### config.mk
export PLATFORM = ihp-sg13g2
export DESIGN_NAME = pipe_hazard_ctrl
export DESIGN_NICKNAME = d
export VERILOG_FILES = /design/src/rtl/pipe_hazard_ctrl.sv
export SDC_FILE = /design/constraint.sdc
export NUM_CORES = 1
export LEC_CHECK = 0
export BUFFER_PORTS_ARGS = -buffer_cell sg13g2_buf_2
export CAP_MARGIN = 20
export CELL_PAD_IN_SITES_DETAIL_PLACEMENT = 0
export CELL_PAD_IN_SITES_GLOBAL_PLACEMENT = 1
export CORE_ASPECT_RATIO = 0.8
export CORE_UTILIZATION = 46
export DETAILED_ROUTE_END_ITERATION = 10
export GPL_TIMING_DRIVEN = 0
export PLACE_DENSITY_LB_ADDON = 0.1
export SYNTH_ARGS = -nofsm -noshare
export SYNTH_HDL_FRONTEND = slang
export SYNTH_SLANG_ARGS = --single-unit
### constraint.sdc
create_clock -name clk -period 1.3 [get_ports clk]
set_input_delay 0 -clock clk [delete_from_list [all_inputs] [get_ports clk]]
set_output_delay 0 -clock clk [all_outputs]
set_load 0.03 [all_outputs]
### src/rtl/pipe_hazard_ctrl.sv
// pipe_hazard_ctrl: hazard detection, operand forwarding selects, memory-wait freeze and HLT
// drain sequencing for the 5-stage pipeline. Keeps its own shadow of EX/MEM/WB destination
// state so it can decide from current-cycle ID inputs alone.
module pipe_hazard_ctrl #(
  parameter int unsigned REG_ADDR_W = 4,
  parameter int unsigned ZERO_REG   = 1,
  parameter int unsigned BR_RESOLVE = 1
) (
  input  logic                  clk,
  input  logic                  rst,
  input  logic                  id_valid,
  input  logic [REG_ADDR_W-1:0] id_rs,
  input  logic [REG_ADDR_W-1:0] id_rt,
  input  logic                  id_rs_used,
  input  logic                  id_rt_used,
  input  logic [REG_ADDR_W-1:0] id_rd,
  input  logic                  id_regwrite,
  input  logic                  id_memread,
  input  logic                  id_hlt,
  input  logic                  br_taken,
  input  logic                  mem_ready,
  output logic                  stall_if_id,
  output logic                  bubble_ex,
  output logic                  flush_if_id,
  output logic                  freeze,
  output logic [1:0]            fwd_rs_sel,
  output logic [1:0]            fwd_rt_sel,
  output logic                  halted
);

  localparam logic [1:0] FwdRf  = 2'b00;
  localparam logic [1:0] FwdWb  = 2'b01;
  localparam logic [1:0] FwdMem = 2'b10;

  typedef enum logic [1:0] {
    StRun    = 2'd0,
    StDrain  = 2'd1,
    StHalted = 2'd2
  } state_e;

  typedef struct packed {
    logic                  valid;
    logic [REG_ADDR_W-1:0] rs;
    logic [REG_ADDR_W-1:0] rt;
    logic                  rs_used;
    logic                  rt_used;
    logic [REG_ADDR_W-1:0] rd;
    logic                  regwrite;
    logic                  memread;
  } ex_stage_t;

  // The load flag only matters while the load sits in EX, so it is not carried further.
  typedef struct packed {
    logic                  valid;
    logic [REG_ADDR_W-1:0] rd;
    logic                  regwrite;
  } wr_stage_t;

  state_e    state_q, state_d;
  ex_stage_t ex_q, ex_d;
  wr_stage_t mem_q, mem_d;
  wr_stage_t wb_q, wb_d;

  logic frozen;
  logic br_flush;
  logic load_use;
  logic lu_rs_hit;
  logic lu_rt_hit;

  // A register that takes part in hazards/forwarding: anything unless r0 is hardwired zero.
  function automatic logic reg_live(input logic [REG_ADDR_W-1:0] r);
    return (ZERO_REG == 0) || (r != '0);
  endfunction

  assign frozen = ~rst & ~mem_ready;
  assign freeze = frozen;
  assign halted = (state_q == StHalted);

  // Hazard conditions seen from the ID instruction against the shadow EX entry.
  always_comb begin
    br_flush  = (BR_RESOLVE != 0) ? br_taken : (br_taken & id_valid);
    lu_rs_hit = id_valid & id_rs_used & (id_rs == ex_q.rd);
    lu_rt_hit = id_valid & id_rt_used & (id_rt == ex_q.rd);
    load_use  = ex_q.valid & ex_q.memread & ex_q.regwrite & reg_live(ex_q.rd) &
                (lu_rs_hit | lu_rt_hit);
  end

  // FSM next state and pipeline controls; flush beats load-use, which beats HLT acceptance.
  always_comb begin
    state_d     = state_q;
    stall_if_id = 1'b0;
    bubble_ex   = 1'b0;
    flush_if_id = 1'b0;
    if (!rst && !frozen) begin
      unique case (state_q)
        StRun: begin
          if (br_flush) begin
            flush_if_id = 1'b1;
            bubble_ex   = (BR_RESOLVE != 0);
          end else if (load_use) begin
            stall_if_id = 1'b1;
            bubble_ex   = 1'b1;
          end else if (id_valid && id_hlt) begin
            stall_if_id = 1'b1;
            bubble_ex   = 1'b1;
            state_d     = StDrain;
          end
        end
        StDrain: begin
          stall_if_id = 1'b1;
          bubble_ex   = 1'b1;
          // Once MEM is empty the last older instruction is in WB and retires on this edge.
          if (!mem_q.valid) begin
            state_d = StHalted;
          end
        end
        StHalted: begin
          stall_if_id = 1'b1;
          bubble_ex   = 1'b1;
        end
        default: state_d = StRun;
      endcase
    end
  end

  // Operand source selects from the held shadow; MEM result beats WB data.
  always_comb begin
    fwd_rs_sel = FwdRf;
    fwd_rt_sel = FwdRf;
    if (!rst) begin
      if (ex_q.rs_used && reg_live(ex_q.rs)) begin
        if (mem_q.valid && mem_q.regwrite && (mem_q.rd == ex_q.rs)) begin
          fwd_rs_sel = FwdMem;
        end else if (wb_q.valid && wb_q.regwrite && (wb_q.rd == ex_q.rs)) begin
          fwd_rs_sel = FwdWb;
        end
      end
      if (ex_q.rt_used && reg_live(ex_q.rt)) begin
        if (mem_q.valid && mem_q.regwrite && (mem_q.rd == ex_q.rt)) begin
          fwd_rt_sel = FwdMem;
        end else if (wb_q.valid && wb_q.regwrite && (wb_q.rd == ex_q.rt)) begin
          fwd_rt_sel = FwdWb;
        end
      end
    end
  end

  // Shadow advance: shift one stage per non-frozen edge, inserting a cleared entry on bubble.
  always_comb begin
    ex_d  = ex_q;
    mem_d = mem_q;
    wb_d  = wb_q;
    if (!frozen) begin
      wb_d           = mem_q;
      mem_d.valid    = ex_q.valid;
      mem_d.rd       = ex_q.rd;
      mem_d.regwrite = ex_q.regwrite;
      if (id_valid && !bubble_ex && !flush_if_id) begin
        ex_d.valid    = 1'b1;
        ex_d.rs       = id_rs;
        ex_d.rt       = id_rt;
        ex_d.rs_used  = id_rs_used;
        ex_d.rt_used  = id_rt_used;
        ex_d.rd       = id_rd;
        ex_d.regwrite = id_regwrite;
        ex_d.memread  = id_memread;
      end else begin
        ex_d = '0;
      end
    end
  end

  // State registers with synchronous reset.
  always_ff @(posedge clk) begin
    if (rst) begin
      state_q <= StRun;
      ex_q    <= '0;
      mem_q   <= '0;
      wb_q    <= '0;
    end else begin
      state_q <= state_d;
      ex_q    <= ex_d;
      mem_q   <= mem_d;
      wb_q    <= wb_d;
    end
  end

endmodule

# [Word level (Yosys, flattened, before mapping)]
# Cells that the tools add are included.
[word_totals] wordCells=87 out_inout_bits=9 register_bits=31 inputBits=22
[op_classes] bitwise_logic=13 reduce_logical=22 eq_ne=12 muxes=25
[op_table] op="$eq A4 B4 Y1" n=6
[op_table] op="$mux W2" n=10
[op_table] op="$mux W17" n=1
[op_table] op="$logic_and A1 B1 Y1" n=12
[op_table] op="$reduce_bool A4 Y1" n=3
[op_table] op="$mux W1" n=11
[op_table] op="$and A1 B1 Y1" n=9
[op_table] op="$ne A2 B2 Y1 const B" n=4
[op_table] op="$pmux W2 S3" n=1
[op_table] op="$reduce_and A6 Y1" n=1
[op_table] op="$logic_not A1 Y1" n=4
[op_table] op="$pmux W1 S2" n=2
[op_table] op="$not A1 Y1" n=3
[op_table] op="$eq A2 B1 Y1 const B" n=1
[op_table] op="$eq A2 B2 Y1 const B" n=1
[op_table] op="$logic_not A2 Y1" n=1
[op_table] op="$reduce_or A2 Y1" n=1
[op_table] op="$or A1 B1 Y1" n=1

# [Depth between registers and ports, before layout]
# Gate-level depths: netlist of the first run.
[depth] word_depth=12 depth_mapped=6 depth_no_buf=4

# [Worst setup path before layout of the first run]
# No wires, ideal clock.
[synth_path] path_kind="flip-flop to output port" startpoint="register ex_q[5] (netlist bit)" endpoint="output stall_if_id" stages_incl_launch_ff=5 path_buffers=0 slack_ns=0.299 required_ns=1.300 arrival_time_ns=1.001 path_cell_list="dfrbpq_1 > xor2_1 > nor4_1 > a22oi_1 > a221oi_1"
[synth_between] elab_chain_cells=8 elab_cells_between_ends=12 classes_between="2 x eq/ne; 4 x mux; 5 x bitwise; 1 x reduce/logical"
[synth_rtl] item="start, declared" line_no="60" source="ex_stage_t ex_q, ex_d;"
[synth_rtl] item="start signal, assigned" line_no="177" source="ex_q <= '0;"
[synth_rtl] item="start signal, assigned" line_no="182" source="ex_q <= ex_d;"
[synth_rtl] item="$eq A4 B4 Y1, on equally long branches" line_no="82, 83"
[synth_rtl] item="$and A1 B1 Y1, on equally long branches" line_no="82, 83"
[synth_rtl] item="$or A1 B1 Y1" line_no="85" source="(lu_rs_hit | lu_rt_hit);"
[synth_rtl] item="$and A1 B1 Y1 *" line_no="84" source="load_use = ex_q.valid & ex_q.memread & ex_q.regwrite & reg_live(ex_q.rd) &"
[synth_rtl] item="$mux W1 *" line_no="100" source="end else if (load_use) begin"
[synth_rtl] item="$mux W1 *" line_no="97" source="if (br_flush) begin"
[synth_rtl] item="$pmux W1 S2 *" line_no="95" source="unique case (state_q)"
[synth_rtl] item="$mux W1 *" line_no="94" source="if (!rst && !frozen) begin"
[synth_rtl] item="end, declared" line_no="22" source="output logic stall_if_id,"
# Every way passes the cells marked *; elsewhere a longest branch is shown, timed or not.

# [Worst setup path in the final report of the first run]
[layout_path] startpoint="register ex_q[0] (netlist bit)" endpoint="output stall_if_id"
[layout_between] elab_chain_cells=8
[layout_rtl] item="$and A1 B1 Y1 (4 in series)" line_no="84"
[layout_rtl] item="$mux W1" line_no="100"
[layout_rtl] item="$mux W1" line_no="97"
[layout_rtl] item="$pmux W1 S2" line_no="95"
[layout_rtl] item="$mux W1" line_no="94"
# Every way passes these cells.

==> summary.txt, run 1 <==
Outcome
  – Status: finished clean

GRT
  – Total track usage: 0.07061
  – Pin count of the biggest net entering global routing: 9
  – Grt ovf: 0
  – Vias in the first global route: 1,909
  – First-pass GRT wire length: 11,660 µm
  – Antenna violations before repair: 0

Hold path
  – HP Start: id_memread
  – Hold path endpoint: ex_q[0]
  – HP Class: input pin to flip-flop
  – Worst hold stages: 4

Worst setup path
  – Slowest library cell on the worst path: dfrbpq_2
  – Worst path cell trace: nand3_1 -> buf_1 -> nor4_2 -> a22oi_1 -> buf_1 -> a221oi_1 -> buf_2
  – Arr. time, crit path: 1280 ps
  – CP max stage delay: 200 ps
  – Worst Path Required: 1300 ps
  – Most used cell, CP: buf_1
  – Reg2reg path depth: 7
  – CP Max Fanout: 2
  – WS Path Type: flip-flop to output port
  – Worst reg-to-reg setup slack: 80 ps
  – Reg-to-reg endpoint: ex_q[3]
  – CP Launch Type: flip-flop
  – Largest delay contributor family on the critical path: buffers and inverters
  – Setup crit end kind: output port
  – Crit path buf inv count: 3
  – Worst r2r src: ex_q[5]

Timing
  – Slew Limit Headroom: 0.8930
  – Final Hold Viols: 0
  – Clock skew: 5.448 ps
  – Max-fanout violation count: 0
  – Worst Max-Slew Pin Slew: 268.2 ps
  – Fin. max-slew vios: 0
  – # setup viols final: 0
  – Tmin final: 1280 ps
  – Final period utilization: 0.9843
  – WHS: 46.21 ps
  – PnR worst setup slack: 20.40 ps
  – Achievable clock frequency: 0.7815 GHz
  – RSZ-0062 raised after global routing: yes

Synth
  – Synth Instances: 221
  – Post-synthesis xor/xnor area fraction: 0.09882
  – Yosys Warn Count: 1
  – Synthesized flop and latch total: 31
  – Area share of and/or/nand/nor cells after synthesis: 0.2661
  – Netlist cell types: 29
  – Seq/Total Area, Yosys: 0.4308
  – Compound-Gate Fraction of Synth Area: 0.1631
  – Syn_area_per_cell: 15.95 µm²
  – Post-Syn Area: 3525 µm²
  – Mux contribution to synthesized area: 0
  – Largest family of logic cells by synthesized area: simple AND/OR/NAND/NOR gates

Final layout
  – Fill count: 400
  – Area of the multi-input gates: 1896 µm²
  – Ant diodes: 0
  – Layout area overhead: 30.57%
  – Nets@finish: 349
  – Final core occ: 0.6249
  – Fraction of layout cells with a size suffix above 1: 0.1994
  – Non-filler cells, final: 326
  – Sequential cell area: 1531 µm²

Floorplanning
  – Core Region: 7366 µm²
  – Tap Count: 0
  – DIE AREA: 15,050 µm²
  – Die span in y: 113.3 µm
  – Starting Density: 0.4786
  – Chip width: 132.9 µm
  – FP Rows: 20
  – Io pins: 31

Clock network
  – Clock Path Buffers: 2
  – Clock latency on the worst-skew pair: 220 ps
  – Clk sink count: 31
  – Clock root buffer master: buf_4
  – Clk pin slew, worst setup/hold paths: 40 ps
  – CTS tree: done
  – CTS HTree Levels: 3
  – Cts bufs inserted: 9

Drt
  – Vias/cell: 5.632
  – Routed WL: 7225 µm
  – Antenna viol nets, final: 0
  – DR vias: 1,836
  – Average wire per standard cell: 22.16 µm
  – Initial DRC count: 77
  – DR pass1 iterations: 6
  – # DRC: 0

Power and ir drop
  – Leak: 195.5 nW
  – VDD IR max: 7189 µV
  – PD cells: 426.9 nW/µm²
  – Tot Pwr: 1.965 mW

Placed design
  – Detail Placement HPWL: 5417 µm
  – Placed cells: 292
  – Placer Congestion: 0.4711
  – Port buffer count: 29
  – Pre-CTS setup slack: 0.04396 ps

Flow run
  – Max-cap violations: 0
==> metrics by stage <==
step	TNS (ps)	instance area [µm²]
floorplan	0	3743
global placement	0	4006
detailed placement	0	4093
CTS	0	4467
global route	-135.1	4603
finish	0	4603
==> layer usage <==
metal	vias to the layer above	wire length (µm)	global-route usage
Metal1	977	-	-
Metal3	44	3322	0.1199
Metal5	-	0	0
Metal4	0	236	0
Metal2	815	3666	0.1689
==> synth_stat cells (all sizes together) <==
cell / instances / area [µm²]
a21oi: 16 / 145.2
nand4: 3 / 32.66
xnor2: 3 / 43.55
and3: 2 / 25.40
nor2b: 4 / 39.92
a221oi: 2 / 29.03
nand2: 33 / 246.8
dfrbpq: 31 / 1519
and2: 9 / 81.65
nor3: 8 / 72.58
and4: 4 / 58.06
nand2b: 17 / 154.2
buf: 11 / 132.5
nand3: 1 / 9.072
tiehi: 1 / 7.258
a22oi: 1 / 10.85
a21o: 25 / 317.5
xor2: 21 / 304.8
inv: 1 / 5.443
o21ai: 8 / 72.58
nor2: 5 / 43.55
nor4: 15 / 174.2
==> cell type report <==
| cell class | count | area share |
|---|---|---|
| Timing Repair Buffer | 65 | 0.1470 |
| Buffer | 11 | 0.02877 |
| Multi-Input combinational cell | 177 | 0.4119 |
| Inverter | 1 | 0.001182 |
| Sequential cell | 31 | 0.3327 |
| Clock buffer | 9 | 0.02838 |
| Tie cell | 31 | 0.04888 |
| Clock inverter | 1 | 0.001182 |
==> timing repair <==
item                                    4_1_cts  5_1_grt
resized for setup                            10       11
pin swaps                                     4        7
endpoints found under the setup margin       10       10
hold buffers                                  9        0
hold endpoints to repair                      9        0
setup buffers                                 6        9
==> kinds of logic after synthesis <==
family                 count (synthesis)
other                                  1
flip-flops                            31
AND/OR/NAND/NOR                      101
AO/OA/AOI/OAI                         52
XOR/XNOR                              24
buffers and inverters                 12
==> worst register-to-register path: cells and delay by family (launching register included) <==
family                 cells  stage delay (ps)
and+or+nand+nor            2              300
DFF                        1              220
AOI/OAI and AO/OA          2              260
buffers and inverters      3              320
==> sequential cells by signal (all words and copies together) (netlist names) <==
| signal | count |
|---|---|
| ex_q | 17 |
| mem_q | 6 |
| wb_q | 6 |
| state_q | 2 |
==> where the power goes <==
group / switching (mW) / internal (mW)
Sequential: 0.00927 / 1.30
Clock: 0.229 / 0.255
Combinational: 0.0858 / 0.0816
==> cells in the final DEF (no fill, tap or decap), types with 4 or more instances in the layout <==
| cell | count |
|---|---|
| buf_2 | 32 |
| nand2_1 | 31 |
| tiehi | 31 |
| buf_1 | 28 |
| a21o_1 | 25 |
| dfrbpq_1 | 24 |
| xor2_1 | 21 |
| nand2b_1 | 17 |
| a21oi_1 | 15 |
| nor4_1 | 12 |
| buf_4 | 11 |
| and2_1 | 9 |
| dlygate4sd3_1 | 9 |
| o21ai_1 | 8 |
| nor3_1 | 7 |
| dfrbpq_2 | 7 |
| buf_8 | 4 |
| and4_1 | 4 |
==> how the worst max path moves through the flow <==
stage	startpoint	end	slack (ps)	cells past startpoint
floorplan	ex_q[5]	stall_if_id	300	4
global placement	ex_q[5]	state_q[0]	180	5
detailed placement	ex_q[5]	ex_q[3]	0.04	6
CTS	ex_q[1]	stall_if_id	10	6
global route	ex_q[0]	stall_if_id	-80	7
finish	ex_q[0]	stall_if_id	20	7
(Power assumes the default switching activity.)
==> inputs of run 2 (changes only) <==
--- a/config.mk
+++ b/config.mk
@@ -7,10 +7,10 @@
 export LEC_CHECK = 0
 export BUFFER_PORTS_ARGS = -buffer_cell sg13g2_buf_2
 export CAP_MARGIN = 20
-export CELL_PAD_IN_SITES_DETAIL_PLACEMENT = 0
-export CELL_PAD_IN_SITES_GLOBAL_PLACEMENT = 1
+export CELL_PAD_IN_SITES_DETAIL_PLACEMENT = 2
+export CELL_PAD_IN_SITES_GLOBAL_PLACEMENT = 2
 export CORE_ASPECT_RATIO = 0.8
-export CORE_UTILIZATION = 46
+export CORE_UTILIZATION = 38
 export DETAILED_ROUTE_END_ITERATION = 10
 export GPL_TIMING_DRIVEN = 0
 export PLACE_DENSITY_LB_ADDON = 0.1
==> summary.txt, run 2 (synthesized netlist as in run 1, its figures left out) <==
Final layout
  – Commonest non-fill, non-tap cells in the layout: buf_2 (32), nand2_1 (31), tiehi (31)
  – Layout area overhead: 29.34%
  – Largest regs: ex_q: 17 flops, mem_q: 6 flops, wb_q: 6 flops
  – Final core occ: 0.5122 (-0.1126)
  – Fraction of layout cells with a size suffix above 1: 0.2056 (+0.006221)
  – Nets@finish: 344 (-1.4%)
  – Largest register FFs: 17 (unchanged)
  – Reg with most FFs: ex_q
  – Ant diodes: 0 (unchanged)
  – Most common cell after layout, fill and taps aside: buf_2

Timing
  – # setup viols final: 0 (unchanged)
  – WHS: 48.58 ps (+2.374 ps)
  – Achievable clock frequency: 0.7740 GHz (-0.96%)
  – Clock skew: 5.554 ps (+0.1062 ps)
  – RSZ-0062 raised after global routing: yes
  – Final Hold Viols: 0 (unchanged)
  – Fin. max-slew vios: 0 (unchanged)
  – PnR worst setup slack: 8.020 ps (-12.38 ps)
  – Tmin final: 1292 ps (+12.38 ps)
  – Max-fanout violation count: 0 (unchanged)
  – Slew Limit Headroom: 0.8868 (-0.006232)
  – Worst Max-Slew Pin Slew: 283.9 ps (+15.63 ps)
  – Final period utilization: 0.9938 (+0.009522)

GRT
  – Pin count of the biggest net entering global routing: 9 (unchanged)
  – Antenna violations before repair: 0 (unchanged)
  – Total track usage: 0.07359 (+0.002985)
  – Vias in the first global route: 2,044 (+7.1%)
  – Grt ovf: 0 (unchanged)
  – First-pass GRT wire length: 13,820 µm (+19%)

Floorplanning
  – Chip width: 142.7 µm (+7.4%)
  – Io pins: 31 (unchanged)
  – Tap Count: 0 (unchanged)
  – DIE AREA: 17,290 µm² (+15%)
  – Starting Density: 0.3960 (-0.08253)
  – Core Region: 8901 µm² (+21%)
  – FP Rows: 22 (+10%)
  – Die span in y: 121.2 µm (+6.9%)

Drt
  – Vias/cell: 5.651 (+0.34%)
  – DR vias: 1,814 (-1.2%)
  – WL Metal4: 17 µm (-93%)
  – Antenna viol nets, final: 0 (unchanged)
  – DR pass1 iterations: 4 (-2)
  – Routed length on Metal3: 3800 µm (+14%)
  – Initial DRC count: 72 (-6.5%)
  – Routed WL: 8843 µm (+22%)
  – # DRC: 0 (unchanged)
  – Metal2 Wirelength: 5025 µm (+37%)
  – Average wire per standard cell: 27.55 µm (+24%)

Worst setup path
  – Setup crit end kind: output port
  – Worst setup path start: ex_q[16]
  – WS Path Type: flip-flop to output port
  – CP Launch Type: flip-flop
  – Reg2reg path depth: 7 (unchanged)
  – Worst path cell trace: nand3_1 -> nor4_2 -> a22oi_1 -> buf_1 -> a221oi_1 -> buf_2
  – CP max stage delay: 200 ps (about the same)
  – Worst r2r src: ex_q[16]
  – CP Max Fanout: 3 (+1)
  – Worst reg-to-reg setup slack: 110 ps (+30 ps)
  – Slowest library cell on the worst path: dfrbpq_2
  – Reg-to-reg endpoint: ex_q[1]
  – Worst Path Required: 1300 ps (about the same)
  – Arr. time, crit path: 1290 ps (about the same)

Clock network
  – CTS tree: done
  – Clk sink count: 31 (unchanged)
  – Clk pin slew, worst setup/hold paths: 40 ps (about the same)
  – Clock root buffer master: buf_4
  – Cts bufs inserted: 9 (unchanged)
  – Clock latency on the worst-skew pair: 220 ps (about the same)
  – Clock Path Buffers: 2 (unchanged)
  – CTS HTree Levels: 3 (unchanged)

Placed design
  – Port buffer count: 29 (unchanged)
  – Placer Congestion: 0.4706 (-0.11%)
  – Pre-CTS setup slack: 6.772 ps (+6.728 ps)
  – Detail Placement HPWL: 6644 µm (+23%)

Hold path
  – HP Class: input pin to flip-flop
  – HP Start: id_memread
  – Worst hold stages: 4 (unchanged)
  – Hold path endpoint: ex_q[0]

Power and ir drop
  – Leak: 285.6 nW (+46%)
  – VDD IR max: 4555 µV (-37%)
  – PD cells: 433.5 nW/µm² (+1.6%)

Outcome
  – Status: finished clean

Flow run
  – Max-cap violations: 0 (unchanged)
[run 2: worst max-delay path by stage]
stage	to	slack, ps	cells past startpoint
2_1_floorplan	stall_if_id	300	4
3_3_place_gp	ex_q[2]	190	5
3_5_place_dp	ex_q[2]	7	10
4_1_cts	bubble_ex	8	7
5_1_grt	stall_if_id	-110	6
6_report	stall_if_id	8	6
[run 2: worst max-delay path, delay by kind of cell (launching register included)]
kind	cells	cell delay (ps)
AOI/OAI and AO/OA	2	270
buffers and inverters	2	260
DFF	1	200
and+or+nand+nor	2	350
[run 2: final cells by class]
class,instances,area [µm²]
Inverter,1,5.443
Clock inverter,1,5.443
Multi-Input combinational cell,177,1896
Sequential cell,31,1533
Tie cell,31,225.0
Buffer,11,132.5
Fill cell,586,4342
Clock buffer,9,130.6
Timing Repair Buffer,60,631.4
[run 2: per-layer routing]
metal,track usage,vias up,share of wire
Metal1,-,968,-
Metal2,0.1845,840,0.57
Metal3,0.1177,6,0.43
Metal4,0,0,0.0019
Metal5,0,-,0
[run 2: repair_timing]
action,4_1_cts,5_1_grt
pin swaps,6,5
hold endpoints to repair,9,0
resized for setup,13,8
endpoints found under the setup margin,8,10
setup buffers,2,8
gates cloned,0,0
hold buffers,9,0
[run 2: power by group]
| part | total [mW] | switching, mW | internal, mW |
|---|---|---|---|
| Sequential | 1.31 | 0.00978 | 1.30 |
| Clock | 0.487 | 0.232 | 0.255 |
| Combinational | 0.175 | 0.0931 | 0.0816 |
[run 2: through the flow]
stage,cell area [µm²],power [mW],TNS (ps),instances
final,4560,1.977,0,321
after global routing,4560,2.053,-182.5,321
after CTS,4449,1.981,0,313
after detailed placement,4093,1.475,0,292
after global placement,4006,1.464,0,280
after floorplan,3743,1.410,0,251
==> inputs of run 3 (changes only) <==
--- a/config.mk
+++ b/config.mk
@@ -10,9 +10,9 @@
 export CELL_PAD_IN_SITES_DETAIL_PLACEMENT = 2
 export CELL_PAD_IN_SITES_GLOBAL_PLACEMENT = 2
 export CORE_ASPECT_RATIO = 0.8
-export CORE_UTILIZATION = 38
+export CORE_UTILIZATION = 39
+export CTS_BUF_LIST = sg13g2_buf_8
 export DETAILED_ROUTE_END_ITERATION = 10
-export GPL_TIMING_DRIVEN = 0
 export PLACE_DENSITY_LB_ADDON = 0.1
 export SYNTH_ARGS = -nofsm -noshare
 export SYNTH_HDL_FRONTEND = slang
==> summary.txt, run 3 (synthesized netlist as in run 1, its figures left out) <==
Outcome
  – Status: finished clean

Final layout
  – Reg with most FFs: ex_q
  – Commonest non-fill, non-tap cells in the layout: buf_2 (34), nand2_1 (31), dfrbpq_1 (31), tiehi (31), a21o_1 (25)
  – Area of the multi-input gates: 1883 µm² (-0.67%)
  – Sequential cell area: 1519 µm² (-0.95%)
  – Largest register FFs: 17 (unchanged)
  – Largest regs: ex_q: 17 flops, mem_q: 6 flops, wb_q: 6 flops
  – Nets@finish: 321 (-6.7%)
  – Fraction of layout cells with a size suffix above 1: 0.1711 (-0.03447)
  – Ant diodes: 0 (unchanged)
  – Layout area overhead: 20.84%
  – Fill count: 599 (+2.2%)
  – Most common cell after layout, fill and taps aside: buf_2

Timing
  – Final period utilization: 0.9318 (-0.06207)
  – Max-fanout violation count: 0 (unchanged)
  – Tmin final: 1211 ps (-80.70 ps)
  – Slew Limit Headroom: 0.8960 (+0.009188)
  – Fin. max-slew vios: 0 (unchanged)
  – Final Hold Viols: 0 (unchanged)
  – Worst Max-Slew Pin Slew: 260.8 ps (-23.04 ps)
  – Clock skew: 3.122 ps (-2.431 ps)
  – PnR worst setup slack: 88.72 ps (+80.70 ps)
  – Achievable clock frequency: 0.8256 GHz (+6.7%)
  – # setup viols final: 0 (unchanged)

Worst setup path
  – Worst reg-to-reg setup slack: 90 ps (-20 ps)
  – End of the critical path: ex_q[3]
  – Worst r2r src: ex_q[5]
  – CP Max Fanout: 7 (+4)
  – Worst Path Required: 1350 ps (+50 ps)
  – Reg2reg path depth: 6 (-1)
  – Arr. time, crit path: 1260 ps (-30 ps)
  – Reg-to-reg endpoint: ex_q[3]
  – Worst setup path start: ex_q[5]
  – WS Path Type: flip-flop to flip-flop
  – Setup crit end kind: flip-flop
  – CP Launch Type: flip-flop

Drt
  – DR pass1 iterations: 3 (-1)
  – DR vias: 1,691 (-6.8%)
  – # DRC: 0 (unchanged)
  – Average wire per standard cell: 26.20 µm (-4.9%)
  – Antenna viol nets, final: 0 (unchanged)
  – Vias/cell: 5.674 (+0.41%)
  – Initial DRC count: 59 (-18%)
  – Routed WL: 7808 µm (-12%)

Clock network
  – Post-CTS Hold Fix Bufs: 0 (-9)
  – Clk pin slew, worst setup/hold paths: 30 ps (about the same)
  – Clk sink count: 31 (unchanged)
  – Clock root buffer master: buf_8
  – Cts bufs inserted: 9 (unchanged)
  – CTS tree: done
  – Clock Path Buffers: 2 (unchanged)
  – Clock latency on the worst-skew pair: 170 ps (-50 ps)
  – CTS HTree Levels: 3 (unchanged)

GRT
  – First-pass GRT wire length: 12,660 µm (-8.4%)
  – Total track usage: 0.06777 (-0.005823)
  – Antenna violations before repair: 0 (unchanged)
  – Pin count of the biggest net entering global routing: 9 (unchanged)
  – Vias in the first global route: 1,894 (-7.3%)
  – Grt ovf: 0 (unchanged)

Floorplanning
  – FP Rows: 22 (unchanged)
  – Core Region: 8782 µm² (-1.3%)
  – Tap Count: 0 (unchanged)
  – Starting Density: 0.4014 (+0.005401)
  – Die span in y: 120.0 µm (-0.92%)
  – Chip width: 141.3 µm (-0.97%)
  – Io pins: 31 (unchanged)
  – DIE AREA: 16,960 µm² (-1.9%)

Power and ir drop
  – Combinational share of power: 0.062 (-0.026)
  – Leak: 290.0 nW (+1.6%)
  – PD cells: 527.1 nW/µm² (+22%)
  – Internal power: 1.872 mW (+14%)
  – Clock network fraction of design power: 0.352 (+0.106)
  – Sequential power share: 0.586 (-0.079)
  – Tot Pwr: 2.245 mW (+14%)
  – Sw frac: 0.1663 (-0.003155)
  – Sw power: 373.3 µW (+11%)
  – VDD IR max: 12,010 µV (+160%)

Hold path
  – Worst hold stages: 2 (-2)
  – HP Class: input pin to flip-flop

Placed design
  – Placer Congestion: 0.4708 (about the same)
  – Detail Placement HPWL: 6070 µm (-8.6%)
  – Port buffer count: 30 (+3.4%)
  – Pre-CTS setup slack: 84.52 ps (+77.75 ps)

Flow run
  – Max-cap violations: 0 (unchanged)
## run 3: changes by cell type in the layout (fill, tap and decap cells not counted), sizes merged
cell	previous run	this run
dlygate4sd3	9	0
buf	71	57
## run 3: timing repair
action	4_1_cts	5_1_grt
gates resized for setup	0	3
endpoints found under the hold margin	0	0
setup endpoints to repair	1	16
setup buffers	2	0
pin swaps	1	0
## run 3: how the worst min path moves through the flow
stage | to | from | slack, ps
finish | wb_q[1] | rst | 20
global route | wb_q[1] | rst | 20
CTS | wb_q[3] | rst | 20
detailed placement | wb_q[3] | rst | 200
global placement | wb_q[1] | rst | 200
floorplan | wb_q[1] | rst | 120
## run 3: area by class of cell
type	count	area share
clock buffer	9	0.04983
clock inverter	1	0.001278
inverter	1	0.001278
multi-input combinational	177	0.4421
sequential	31	0.3565
tie	31	0.05281
timing repair buffer	48	0.09625
## run 3: per-stage QoR
step | TNS [ps] | utilization | instances | cell area, µm² | hold WS (ps)
2_1_floorplan | 0 | - | 251 | 3743 | 121.1
3_3_place_gp | 0 | 0.4558 | 286 | 4003 | 202.4
5_1_grt | -21.11 | 0.4851 | 298 | 4260 | 22.25
6_report | 0 | 0.4851 | 298 | 4260 | 19.89
3_5_place_dp | 0 | 0.4558 | 286 | 4003 | 202.8
4_1_cts | 0 | 0.4824 | 298 | 4237 | 21.89
## run 3: power groups by stage
| stage | sequential [mW] | combinational (mW) | clock [mW] |
|---|---|---|---|
| final | 1.32 | 0.140 | 0.790 |
| after global routing | 1.32 | 0.157 | 0.848 |
| after global placement | 1.33 | 0.135 | 0 |
| after detailed placement | 1.33 | 0.137 | 0 |
| after floorplan | 1.32 | 0.0864 | 0 |
| after CTS | 1.32 | 0.138 | 0.800 |
## run 3: critical path, stage by stage (launching register included)
cell and delay [ps]:
dfrbpq_1 230, nor4_2 230, nor4_2 100, a22oi_1 150, buf_2 130, buf_2 130
a21o_1 130
## run 3: metal layers
| metal | share of wire | routed length, µm | vias up | global-route usage |
|---|---|---|---|---|
| Metal5 | 0 | 0 | - | 0 |
| Metal4 | 0.0015 | 12 | 0 | 0 |
| Metal3 | 0.44 | 3425 | 6 | 0.1081 |
| Metal2 | 0.56 | 4371 | 761 | 0.1706 |
| Metal1 | - | - | 924 | - |
